$ cat src/rtl/rc_pulse_decoder_pkg.sv
// Shared definitions for the RC servo pulse receive path.
// Holds the decoder state enum, default timing constants and the frame
// length shared with the servo pulse generator, plus the width-window decoder.
package rc_pulse_decoder_pkg;

    typedef enum logic [1:0] {
        WAIT_LOW = 2'd0,
        IDLE     = 2'd1,
        HIGH     = 2'd2,
        CHECK    = 2'd3
    } rc_state_e;

    localparam int CLK_DIV_DEF       = 195;
    localparam int BASE_W_DEF        = 111;   // 8'h6F, command 00
    localparam int TOL_DEF           = 8;
    localparam int FRAME_TIMEOUT_DEF = 4608;
    localparam int FRAME_TICKS       = 4096;  // generator frame length
    localparam int WIDTH_W           = 10;
    localparam int FRAME_W           = 13;

    // Returns {hit, k[1:0]}: hit when w lies within tol of base + 256*k.
    // Windows are disjoint for tol < 128, so at most one k can hit.
    function automatic logic [2:0] decode_width(input logic [WIDTH_W-1:0] w,
                                                input int base, input int tol);
        logic [2:0] r;
        int         d;
        r = '0;
        for (int k = 0; k < 4; k++) begin
            d = int'(w) - (base + 256 * k);
            if (d <= tol && d >= -tol)
                r = {1'b1, 2'(k)};
        end
        return r;
    endfunction

endpackage

$ cat src/rtl/rc_pulse_decoder_prescaler.sv
// rc_tick_prescaler: free-running clock divider producing the measurement tick.
// Ports:
//   clk  - system clock
//   rst  - synchronous active-high reset
//   tick - one-clock pulse every DIV clocks (high at the counter wrap)
module rc_tick_prescaler #(
    parameter int DIV = 195
) (
    input  logic clk,
    input  logic rst,
    output logic tick
);

    logic [7:0] cnt;
    logic       wrap;

    assign wrap = (cnt == 8'(DIV - 1));
    assign tick = wrap;

    always_ff @(posedge clk) begin
        if (rst)
            cnt <= '0;
        else if (wrap)
            cnt <= '0;
        else
            cnt <= cnt + 8'd1;
    end

endmodule

$ cat src/rtl/rc_pulse_decoder.sv
// rc_pulse_decoder: measures the high time of servo-style pulses in prescaler
// ticks, decodes the {cw, acw, 8'h6F} command encoding and supervises the link.
// Ports:
//   clk, rst       - system clock, synchronous active-high reset
//   rc_pulse_in    - asynchronous pulse input from the board pin
//   pulse_width    - last measured high width in ticks
//   width_valid    - strobe: pulse_width updated
//   clockwise      - decoded command bit 1 (held until next good pulse)
//   anticlockwise  - decoded command bit 0 (held until next good pulse)
//   cmd_valid      - strobe: good command decoded
//   pulse_err      - strobe: overlong pulse or width outside every window
//   link_ok        - good pulses arriving within FRAME_TIMEOUT ticks
module rc_pulse_decoder
    import rc_pulse_decoder_pkg::*;
#(
    parameter int ClkDiv        = CLK_DIV_DEF,
    parameter int BASE_W        = BASE_W_DEF,
    parameter int TOL           = TOL_DEF,
    parameter int FRAME_TIMEOUT = FRAME_TIMEOUT_DEF
) (
    input  logic               clk,
    input  logic               rst,
    input  logic               rc_pulse_in,
    output logic [WIDTH_W-1:0] pulse_width,
    output logic               width_valid,
    output logic               clockwise,
    output logic               anticlockwise,
    output logic               cmd_valid,
    output logic               pulse_err,
    output logic               link_ok
);

    // Synchroniser is deliberately not reset: it keeps tracking the pin
    // during rst, so WAIT_LOW sees a pulse already in progress on release.
    logic sync1, sync, prev;
    logic rise, fall;

    always_ff @(posedge clk) begin
        sync1 <= rc_pulse_in;
        sync  <= sync1;
        prev  <= sync;
    end

    assign rise = sync & ~prev;
    assign fall = ~sync & prev;

    logic tick;

    rc_tick_prescaler #(.DIV(ClkDiv)) u_prescaler (
        .clk  (clk),
        .rst  (rst),
        .tick (tick)
    );

    rc_state_e            state, state_n;
    logic [WIDTH_W-1:0]   wcnt;
    logic [FRAME_W-1:0]   fcnt;
    logic                 wcnt_clr, wcnt_inc, ovf, chk;
    logic [2:0]           dec;
    logic                 wv_q, cv_q, err_q;
    logic                 timeout;

    // The width counter is not advanced in CHECK, so it already holds the
    // latched width there.
    assign dec     = decode_width(wcnt, BASE_W, TOL);
    assign timeout = (fcnt == FRAME_W'(FRAME_TIMEOUT));

    always_comb begin
        state_n  = state;
        wcnt_clr = 1'b0;
        wcnt_inc = 1'b0;
        ovf      = 1'b0;
        chk      = 1'b0;
        case (state)
            WAIT_LOW: if (!sync) state_n = IDLE;
            IDLE: begin
                if (rise) begin
                    wcnt_clr = 1'b1;
                    state_n  = HIGH;
                end
            end
            HIGH: begin
                // fall has priority over a coincident tick
                if (fall) begin
                    state_n = CHECK;
                end else if (tick) begin
                    if (wcnt == '1) begin
                        ovf     = 1'b1;
                        state_n = WAIT_LOW;
                    end else begin
                        wcnt_inc = 1'b1;
                    end
                end
            end
            CHECK: begin
                chk     = 1'b1;
                state_n = IDLE;
            end
            default: state_n = WAIT_LOW;
        endcase
    end

    always_ff @(posedge clk) begin
        if (rst) begin
            state         <= WAIT_LOW;
            wcnt          <= '0;
            fcnt          <= '0;
            pulse_width   <= '0;
            clockwise     <= 1'b0;
            anticlockwise <= 1'b0;
            link_ok       <= 1'b0;
            wv_q          <= 1'b0;
            cv_q          <= 1'b0;
            err_q         <= 1'b0;
        end else begin
            state <= state_n;

            if (wcnt_clr)
                wcnt <= '0;
            else if (wcnt_inc)
                wcnt <= wcnt + 1'b1;

            // Frame counter saturates at the timeout value.
            if (rise)
                fcnt <= '0;
            else if (tick && !timeout)
                fcnt <= fcnt + 1'b1;

            wv_q  <= chk;
            cv_q  <= chk & dec[2];
            err_q <= ovf | (chk & ~dec[2]);

            if (chk)
                pulse_width <= wcnt;

            if (chk && dec[2]) begin
                clockwise     <= dec[1];
                anticlockwise <= dec[0];
                link_ok       <= 1'b1;
            end else if (timeout) begin
                link_ok <= 1'b0;
            end
        end
    end

    // Masked so no strobe is visible in a clock where rst is asserted.
    assign width_valid = wv_q  & ~rst;
    assign cmd_valid   = cv_q  & ~rst;
    assign pulse_err   = err_q & ~rst;

endmodule

$ cat config.mk
export PLATFORM = asap7
export DESIGN_NAME = rc_pulse_decoder
export DESIGN_NICKNAME = d
export VERILOG_FILES = /design/src/rtl/rc_pulse_decoder_pkg.sv /design/src/rtl/rc_pulse_decoder_prescaler.sv /design/src/rtl/rc_pulse_decoder.sv
export SDC_FILE = /design/constraint.sdc
export NUM_CORES = 1
export LEC_CHECK = 0
export BUFFER_PORTS_ARGS = -buffer_cell BUFx2_ASAP7_75t_R
export CAP_MARGIN = 20
export CORE_UTILIZATION = 35
export CORNER = BC
export CTS_BUF_LIST = BUFx4_ASAP7_75t_R BUFx8_ASAP7_75t_R
export CTS_CLUSTER_DIAMETER = 10
export DETAILED_ROUTE_END_ITERATION = 7
export GPL_TIMING_DRIVEN = 0
export PLACE_DENSITY_LB_ADDON = 0.3
export SLEW_MARGIN = 20
export SYNTH_ARGS = -nofsm -noshare
export SYNTH_HDL_FRONTEND = slang
export SYNTH_SLANG_ARGS = --single-unit
$ cat constraint.sdc
# times in ps, capacitances in fF
create_clock -name clk -period 250 [get_ports clk]
set_clock_uncertainty 20 [all_clocks]
set_input_delay 37.5 -clock clk [delete_from_list [all_inputs] [get_ports clk]]
set_output_delay 37.5 -clock clk [all_outputs]
set_load 10 [all_outputs]
==> results of run 1 <==
==> synth_stat cells <==
master    number  share of area
DFFHQNx1      52           0.45
INVx1         33          0.043
OA211x2       19          0.066
AND3x1        17          0.044
NAND2x1       17          0.044
AND2x2        16          0.041
OAI21x1       15          0.052
OR3x1         11          0.029
NOR2x1        10          0.026
XOR2x2         8          0.038
BUFx2          7          0.015
AND4x1         6          0.018
OR4x1          6          0.018
AO21x1         5          0.013
OR2x2          4          0.010
AOI21x1        3          0.010
OR5x1          3          0.010
XNOR2x2        3          0.014
OR2x4          2         0.0069
OR3x2          2         0.0061
OR3x4          2         0.0078
AND5x1         1         0.0035
AO221x1        1         0.0043
AO31x2         1         0.0069
AO33x2         1         0.0043
BUFx3          1         0.0026
BUFx6f         1         0.0043
NAND3x2        1         0.0086
OA21x2         1         0.0030
==> per-layer routing <==
metal | global-route usage | vias to the layer above | share of wire
M2 | 0.108 | 1147 | 0.44
M6 | 0 | 0 | 0
M4 | 0.0166 | 18 | 0.041
M3 | 0.0929 | 60 | 0.48
M7 | 0 | - | 0
M1 | - | 901 | -
M5 | 0.0160 | 0 | 0.035
==> sequential cells by signal (all words and copies together) (netlist names) <==
name             cells
anticlockwise        1
clockwise            1
cv_q                 1
err_q                1
fcnt                13
link_ok              1
prev                 1
pulse_width         10
state                2
sync                 1
sync1                1
u_prescaler.cnt      8
wcnt                10
wv_q                 1
==> cells by family (layout without fill, tap and decap cells) <==
family | after synthesis | count (layout)
simple gates | 98 | 98
flops | 52 | 52
xor+xnor | 11 | 11
compound gates | 46 | 46
buf+inv | 42 | 72
==> cell usage in the layout (no fill, tap or decap), drive strengths merged <==
cell / instances
AND2: 16
AO33: 1
OAI21: 15
NAND2: 17
OA21: 1
OR4: 6
OR5: 3
OR2: 6
AOI21: 3
XNOR2: 3
DFFHQN: 52
AO31: 1
AO221: 1
AO21: 5
XOR2: 8
INV: 35
AND3: 17
NOR2: 10
OR3: 15
AND5: 1
BUF: 37
AND4: 6
NAND3: 1
OA211: 19
==> timing repair <==
item,CTS,global route
endpoints found under the setup margin,0,0
hold buffers,5,0
endpoints found under the hold margin,4,0
==> worst max-delay path, cell delays in order (launching register included) <==
cell      delay [ps]
DFFHQNx1          55
OR5x1             48
OR3x2             36
NAND3x2           15
BUFx6f            19
OAI21x1            7
OA211x2           27
==> layout make-up <==
class | count | area share
buffer | 9 | 0.0194
clock buffer | 6 | 0.0179
clock inverter | 2 | 0.00457
inverter | 33 | 0.0377
multi-input combinational | 155 | 0.428
sequential | 52 | 0.396
tap | 72 | 0.0548
timing repair buffer | 22 | 0.0419
==> per-stage QoR <==
stage / total power [mW] / util / hold slack [ps]
after global placement: 0.356 / 0.390 / 8.24
after floorplan: 0.353 / - / 8.16
after CTS: 0.527 / 0.403 / 4.53
final: 0.524 / 0.403 / 5.80
after detailed placement: 0.356 / 0.390 / 8.39
after global routing: 0.536 / 0.403 / 4.74
==> worst min-delay path by stage <==
stage	depth (start not counted)	slack, ps	endpoint	from
2_1_floorplan	1	8	sync	sync1
3_3_place_gp	1	8	sync	sync1
3_5_place_dp	1	8	sync	sync1
4_1_cts	4	5	cv_q	rst
5_1_grt	4	5	sync1	rc_pulse_in
6_report	4	6	cv_q	rst
==> power groups by stage <==
stage	Clock (mW)	Combinational, mW	Sequential, mW
after floorplan	0	0.0203	0.332
after global placement	0	0.0235	0.333
after detailed placement	0	0.0236	0.333
after CTS	0.181	0.0254	0.320
after global routing	0.189	0.0263	0.320
final	0.179	0.0252	0.320
==> results.py, run 1 <==
metrics = {
    "finish": {
        "multiInputGateArea_um2": 16.4,
        "instances_no_fill": 351,
        "antenna_cells": 0,
        "layout-drive-gt1-share": 0.355,
        "final_nets": 281,
        "syn_to_final_growth_pct": 13.5,
        "nFillCells": 471,
        "seq_area_um2": 15.2,
        "design_area_um2": 38.3,
    },
    "sta": {
        "grt_setup_unrepaired": "false",
        "finalMaxSlewViolations": 0,
        "hold_violations": 0,
        "fmax_ghz": 4.39,
        "setup_viol_count_final": 0,
        "worst_pin_slew_ps": 53.6,
        "relSlewSlack": 0.832,
        "fin_tns_setup_ps": 0,
        "min_period_over_period": 0.912,
        "setup_slack_ps": 22.0,
        "layout_min_cycle_time_ps": 228,
    },
    "yosys": {
        "synth_nets": 252,
        "ys_ff_latch": 52,
        "synth_comb_area_leader": "simple AND/OR/NAND/NOR gates",
        "synth-compound-area-share": 0.159,
        "synth.avg_cell_area_um2": 0.135,
        "synthAdderAreaFrac": 0,
        "syn_area_um2": 33.7,
        "yosysWarnings": 1,
        "synth_xor_area_frac": 0.0523,
        "synthCells": 249,
        "yosysSeqAreaShare": 0.449,
        "synthSimpleGateAreaFrac": 0.274,
        "ys_types": 29,
    },
    "floorplanning": {
        "core-area_um2": 95.0,
        "ios": 19,
        "rows": 36,
        "start_util": 0.355,
        "die_x_um": 11.8,
        "dieArea_um2": 140,
        "die_height_um": 11.8,
    },
    "clock_tree": {
        "cts_tree": "done",
        "clkLatencyLatePin_ps": 45,
        "cts.clk_slew.worst_paths_ps": 23,
        "post_cts_resized": 0,
        "h-tree-depth": 2,
        "cts_root_buf": "BUFx4",
        "clk_path_buf_depth": 2,
        "postCtsSetupBuffers": 0,
        "numClockSinks": 52,
        "cts_made_buffers": 5,
    },
    "detailed_routing": {
        "route.detailed.drc": 0,
        "wl_um": 517,
        "drt_iter0_drc": 64,
        "detail-route-antenna-nets": 0,
        "wl_per_cell_um": 1.47,
        "wl_m2_um": 227,
        "wl_m3_um": 249,
        "vias": 2126,
        "dr_wl_m4_um": 21,
        "firstDrtPassIters": 2,
        "vias_per_cell": 6.06,
    },
    "power_and_ir_drop": {
        "ir_drop_uv": 3910,
        "p_per_area_nw_per_um2": 13700,
        "p_comb_frac": 0.048,
        "clockPowerShare": 0.341,
        "power_switching_share": 0.241,
        "switchingPower_uw": 126,
        "p_int_uw": 398,
        "seq_power_share": 0.611,
        "p_leak_nw": 24.4,
    },
    "critical_path": {
        "critPathKind": "flop to flop",
        "regToRegSetupSlack_ps": 22,
        "end_kind": "flop",
        "path_max_fanout": 10,
        "worst_ep_required_time_ps": 276,
        "cp-start-kind": "flop",
        "crit_end": "wcnt[3]",
        "worstSetupStartpoint": "wcnt[3]",
        "rr_startpoint": "wcnt[3]",
        "cp.arrival_ps": 254,
        "regToRegEndpoint": "wcnt[3]",
        "reg2reg_depth": 6,
    },
    "global_route": {
        "grt_pass1_vias": 2008,
        "grtUsageTotal": 0.0476,
        "grt_pass1_wl_um": 876,
        "grt_max_degree": 17,
        "gr-total-overflow": 0,
    },
    "min_path": {
        "worst_hold_path_type": "input port to flop",
    },
    "placed_design": {
        "gp_congestion": 0.505,
        "io_buffers": 17,
        "place_area_um2": 37.1,
        "hpwl_um": 381,
        "place_inst": 338,
        "place_ws_ps": 16.2,
    },
    "job": {
        "cap_violations": 0,
    },
    "run_status": {
        "outcome": "finished clean",
    },
}
(Power assumes the default switching activity.)
==> inputs of run 2 (changes only) <==
Settings changed: CORE_ASPECT_RATIO set to 0.8, MAX_ROUTING_LAYER set to M5.
==> results.py, run 2 (same netlist as run 1, synthesis figures left out) <==
metrics = {
    "floorplanning": {
        "ios": 19,
        "core-area_um2": 94.2,
        "start_util": 0.358,
        "die_x_um": 13.0,
        "rows": 32,
        "die_height_um": 10.8,
        "dieArea_um2": 140,
    },
    "global_route": {
        "grt_pass1_wl_um": 875,
        "grt_max_degree": 15,
        "gr-total-overflow": 0,
        "grt_pass1_vias": 1987,
        "grtUsageTotal": 0.0640,
    },
    "detailed_routing": {
        "wl_m2_um": 250,
        "firstDrtPassIters": 3,
        "route.detailed.drc": 0,
        "drt_iter0_drc": 46,
        "vias": 2116,
        "detail-route-antenna-nets": 0,
        "vias_per_cell": 6.17,
        "wl_m3_um": 232,
        "wl_per_cell_um": 1.53,
        "dr_wl_m4_um": 26,
        "wl_um": 526,
    },
    "finish": {
        "syn_to_final_growth_pct": 12.9,
        "final_common_cell": "DFFHQNx1",
        "fin_util": 0.404,
        "mostFrequentLayoutCells": "DFFHQNx1 (52), INVx1 (33), BUFx2 (29)",
        "final_nets": 281,
        "antenna_cells": 0,
        "regMostFlops": "fcnt",
        "largestRegisters": "fcnt: 13 flops, pulse_width: 10 flops, wcnt: 10 flops",
        "layout-drive-gt1-share": 0.355,
        "largest_reg_flops": 13,
    },
    "power_and_ir_drop": {
        "power_uw": 528,
        "p_per_area_nw_per_um2": 13900,
        "p_leak_nw": 24.5,
        "ir_drop_uv": 5310,
    },
    "clock_tree": {
        "clkLatencyLatePin_ps": 44,
        "postCtsSetupBuffers": 0,
        "clk_path_buf_depth": 2,
        "cts.clk_slew.worst_paths_ps": 21,
        "cts_tree": "done",
        "cts_root_buf": "BUFx4",
        "numClockSinks": 52,
        "h-tree-depth": 2,
        "cts_made_buffers": 5,
    },
    "sta": {
        "fin_tns_setup_ps": 0,
        "hold_violations": 0,
        "grt_setup_unrepaired": "false",
        "worst_pin_slew_ps": 53.7,
        "fmax_ghz": 4.39,
        "finalMaxSlewViolations": 0,
        "layout_min_cycle_time_ps": 228,
        "setup_viol_count_final": 0,
        "min_period_over_period": 0.912,
        "relSlewSlack": 0.832,
    },
    "min_path": {
        "min_from": "rst",
        "worst_hold_path_type": "input port to flop",
    },
    "run_status": {
        "outcome": "finished clean",
    },
    "critical_path": {
        "cp-start-kind": "flop",
        "rr_startpoint": "wcnt[3]",
        "path_max_fanout": 10,
        "end_kind": "flop",
        "worst_ep_required_time_ps": 275,
        "critPathKind": "flop to flop",
        "worstSetupStartpoint": "wcnt[3]",
        "cp.arrival_ps": 253,
    },
    "placed_design": {
        "io_buffers": 17,
        "gp_congestion": 0.543,
        "hpwl_um": 384,
    },
    "job": {
        "cap_violations": 0,
    },
}
[run 2: cell types whose count changed in the layout (fill, tap and decap cells not counted)]
cell / delta
BUFx4: +2
INVx4: -2
[run 2: per-layer routing]
metal | global-route usage | up-vias | share of wire
M7 | - | - | 0
M1 | - | 901 | -
M6 | - | 0 | 0
M5 | 0.0171 | 0 | 0.032
M2 | 0.119 | 1132 | 0.48
M3 | 0.0867 | 62 | 0.44
M4 | 0.0187 | 21 | 0.049
[run 2: per-stage QoR]
stage	hold slack [ps]	instances	cell area, um^2	worst slack [ps]
floorplan	8.16	249	33.7	27.8
global placement	8.38	330	36.8	17.3
detailed placement	8.41	330	36.8	16.1
CTS	5.31	343	38.1	22.3
global route	5.25	343	38.1	15.9
finish	6.58	343	38.1	22.0
[run 2: critical path, stage by stage, from the launching register on]
cell and delay (ps):
DFFHQNx1 55, OR5x1 48, OR3x2 36, NAND3x2 15, BUFx6f 20, OAI21x1 7, OA211x2 27
[run 2: layout make-up]
type / instances / area [um^2]
fillers: 461 / 56.1
multi-input cells: 155 / 16.4
flip-flops and latches: 52 / 15.2
well taps: 64 / 1.87
repair buffers: 22 / 1.60
inverters: 33 / 1.44
clock buffers: 8 / 0.889
plain buffers: 9 / 0.744
[run 2: timing repair]
action | CTS | global route
hold endpoints to repair | 4 | 0
hold buffers | 5 | 0
resized for setup | 0 | 0
[run 2: worst paths after layout]
kind	endpoint	slack [ps]	depth (start not counted)
setup / recovery	wcnt[3]	22	6
setup reg to reg	wcnt[3]	22	6
hold reg to reg	sync	9	1
hold / removal	cv_q	7	4
[run 2: power by group]
part	leakage, nW	switching (mW)	internal [mW]
registers	8.52	0.00461	0.315
logic	15.3	0.0145	0.0108
clock network	0.685	0.0980	0.0851
==> inputs of run 3 (changes only) <==
Settings changed: CORE_UTILIZATION 35 to 40.
==> results.py, run 3 (same netlist as run 1, synthesis figures left out) <==
metrics = {
    "run_status": {
        "outcome": "finished clean",
    },
    "finish": {
        "layout-drive-gt1-share": 0.355,
        "final_nets": 281,
        "largestRegisters": "fcnt: 13 flops, pulse_width: 10 flops, wcnt: 10 flops",
        "regMostFlops": "fcnt",
        "mostFrequentLayoutCells": "DFFHQNx1 (52), INVx1 (33), BUFx2 (29)",
        "largest_reg_flops": 13,
        "final_common_cell": "DFFHQNx1",
        "fin_util": 0.459,
        "syn_to_final_growth_pct": 12.5,
        "antenna_cells": 0,
        "nFillCells": 421,
        "instances_no_fill": 339,
    },
    "floorplanning": {
        "die_height_um": 10.2,
        "core-area_um2": 82.7,
        "die_x_um": 12.3,
        "start_util": 0.408,
        "ios": 19,
        "dieArea_um2": 125,
        "rows": 30,
    },
    "clock_tree": {
        "numClockSinks": 52,
        "cts_tree": "done",
        "clkLatencyLatePin_ps": 45,
        "h-tree-depth": 2,
        "clk_path_buf_depth": 2,
        "cts.clk_slew.worst_paths_ps": 22,
        "cts_made_buffers": 5,
        "cts_root_buf": "BUFx4",
        "post_cts_resized": 0,
    },
    "detailed_routing": {
        "vias_per_cell": 6.26,
        "detail-route-antenna-nets": 0,
        "vias": 2122,
        "firstDrtPassIters": 4,
        "wl_m2_um": 243,
        "wl_per_cell_um": 1.53,
        "drt_iter0_drc": 76,
        "dr_wl_m4_um": 33,
        "route.detailed.drc": 0,
        "wl_um": 518,
        "wl_m3_um": 226,
    },
    "power_and_ir_drop": {
        "power_switching_share": 0.241,
        "switchingPower_uw": 126,
        "clockPowerShare": 0.342,
        "p_int_uw": 398,
        "p_comb_frac": 0.048,
        "ir_drop_uv": 4220,
        "power_uw": 524,
        "p_per_area_nw_per_um2": 13800,
        "seq_power_share": 0.610,
        "p_leak_nw": 24.4,
    },
    "sta": {
        "layout_min_cycle_time_ps": 228,
        "fin_tns_setup_ps": 0,
        "fmax_ghz": 4.39,
        "finalMaxSlewViolations": 0,
        "worst_pin_slew_ps": 55.3,
        "min_period_over_period": 0.911,
        "setup_viol_count_final": 0,
        "grt_setup_unrepaired": "false",
        "hold_violations": 0,
        "setup_slack_ps": 22.3,
        "relSlewSlack": 0.827,
    },
    "placed_design": {
        "io_buffers": 17,
        "hpwl_um": 376,
        "place_inst": 326,
        "gp_congestion": 0.518,
        "place_ws_ps": 17.3,
    },
    "global_route": {
        "grt_pass1_vias": 2018,
        "gr-total-overflow": 0,
        "grtUsageTotal": 0.0707,
        "grt_max_degree": 17,
        "grt_pass1_wl_um": 890,
    },
    "critical_path": {
        "worstSetupStartpoint": "wcnt[3]",
        "end_kind": "flop",
        "rr_startpoint": "wcnt[3]",
        "path_max_fanout": 10,
        "cp_cell_sequence": "OR5x1 > OR3x2 > NAND3x2 > BUFx6f > OAI21x1 > OA211x2",
        "cp.arrival_ps": 253,
        "cp-start-kind": "flop",
        "cpPeakStageDelay_ps": 55,
        "critPathKind": "flop to flop",
        "crit_path_top_delay_cell": "DFFHQNx1",
        "worst_ep_required_time_ps": 275,
        "regToRegSetupSlack_ps": 22,
    },
    "job": {
        "cap_violations": 0,
    },
    "min_path": {
        "min_from": "rst",
        "worst_hold_path_type": "input port to flop",
    },
}
[run 3: changes by cell type in the layout (fill, tap and decap cells not counted)]
cell / previous run / this run
INVx6: 0 / 1
INVx2: 0 / 1
BUFx4: 7 / 5
[run 3: power groups by stage]
stage / clock network [mW] / logic [mW] / registers, mW
finish: 0.179 / 0.0251 / 0.320
global route: 0.189 / 0.0265 / 0.320
CTS: 0.182 / 0.0254 / 0.320
detailed placement: 0 / 0.0236 / 0.333
global placement: 0 / 0.0234 / 0.333
floorplan: 0 / 0.0203 / 0.332
[run 3: cell type report]
cell class	count	area, um^2	share of cell area
inverter	33	1.44	0.0380
multi-input combinational	155	16.4	0.432
sequential	52	15.2	0.400
timing repair buffer	22	1.60	0.0423
buffer	9	0.744	0.0196
clock buffer	6	0.685	0.0181
clock inverter	2	0.175	0.00461
tap	60	1.75	0.0461
[run 3: worst max-delay path: cells and delay by family, from the launching register on]
family | cells | cell delay (ps)
AO/OA/AOI/OAI | 2 | 34
buffers and inverters | 1 | 19
flip-flops | 1 | 55
AND/OR/NAND/NOR | 3 | 98
[run 3: path summary, 6_finish.rpt]
check	to	cells past startpoint
worst max register to register	wcnt[3]	6
worst max-delay path	wcnt[3]	6
worst min register to register	sync	1
worst min-delay path	cv_q	4
[run 3: what timing repair did]
item | in CTS | in global routing
endpoints found under the hold margin | 4 | 0
hold buffers | 5 | 0
setup buffers | 0 | 0
[run 3: stage by stage]
| stage | area [um^2] | hold slack [ps] |
|---|---|---|
| finish | 38.0 | 5.02 |
| global route | 38.0 | 5.46 |
| CTS | 38.0 | 5.12 |
| detailed placement | 36.7 | 8.41 |
| global placement | 36.7 | 8.31 |
| floorplan | 33.7 | 8.16 |
[run 3: routing by layer]
layer | track usage | part of all wire
M6 | - | 0
M5 | 0.0148 | 0.031
M7 | - | 0
M3 | 0.0961 | 0.44
M2 | 0.139 | 0.47
M4 | 0.0160 | 0.064
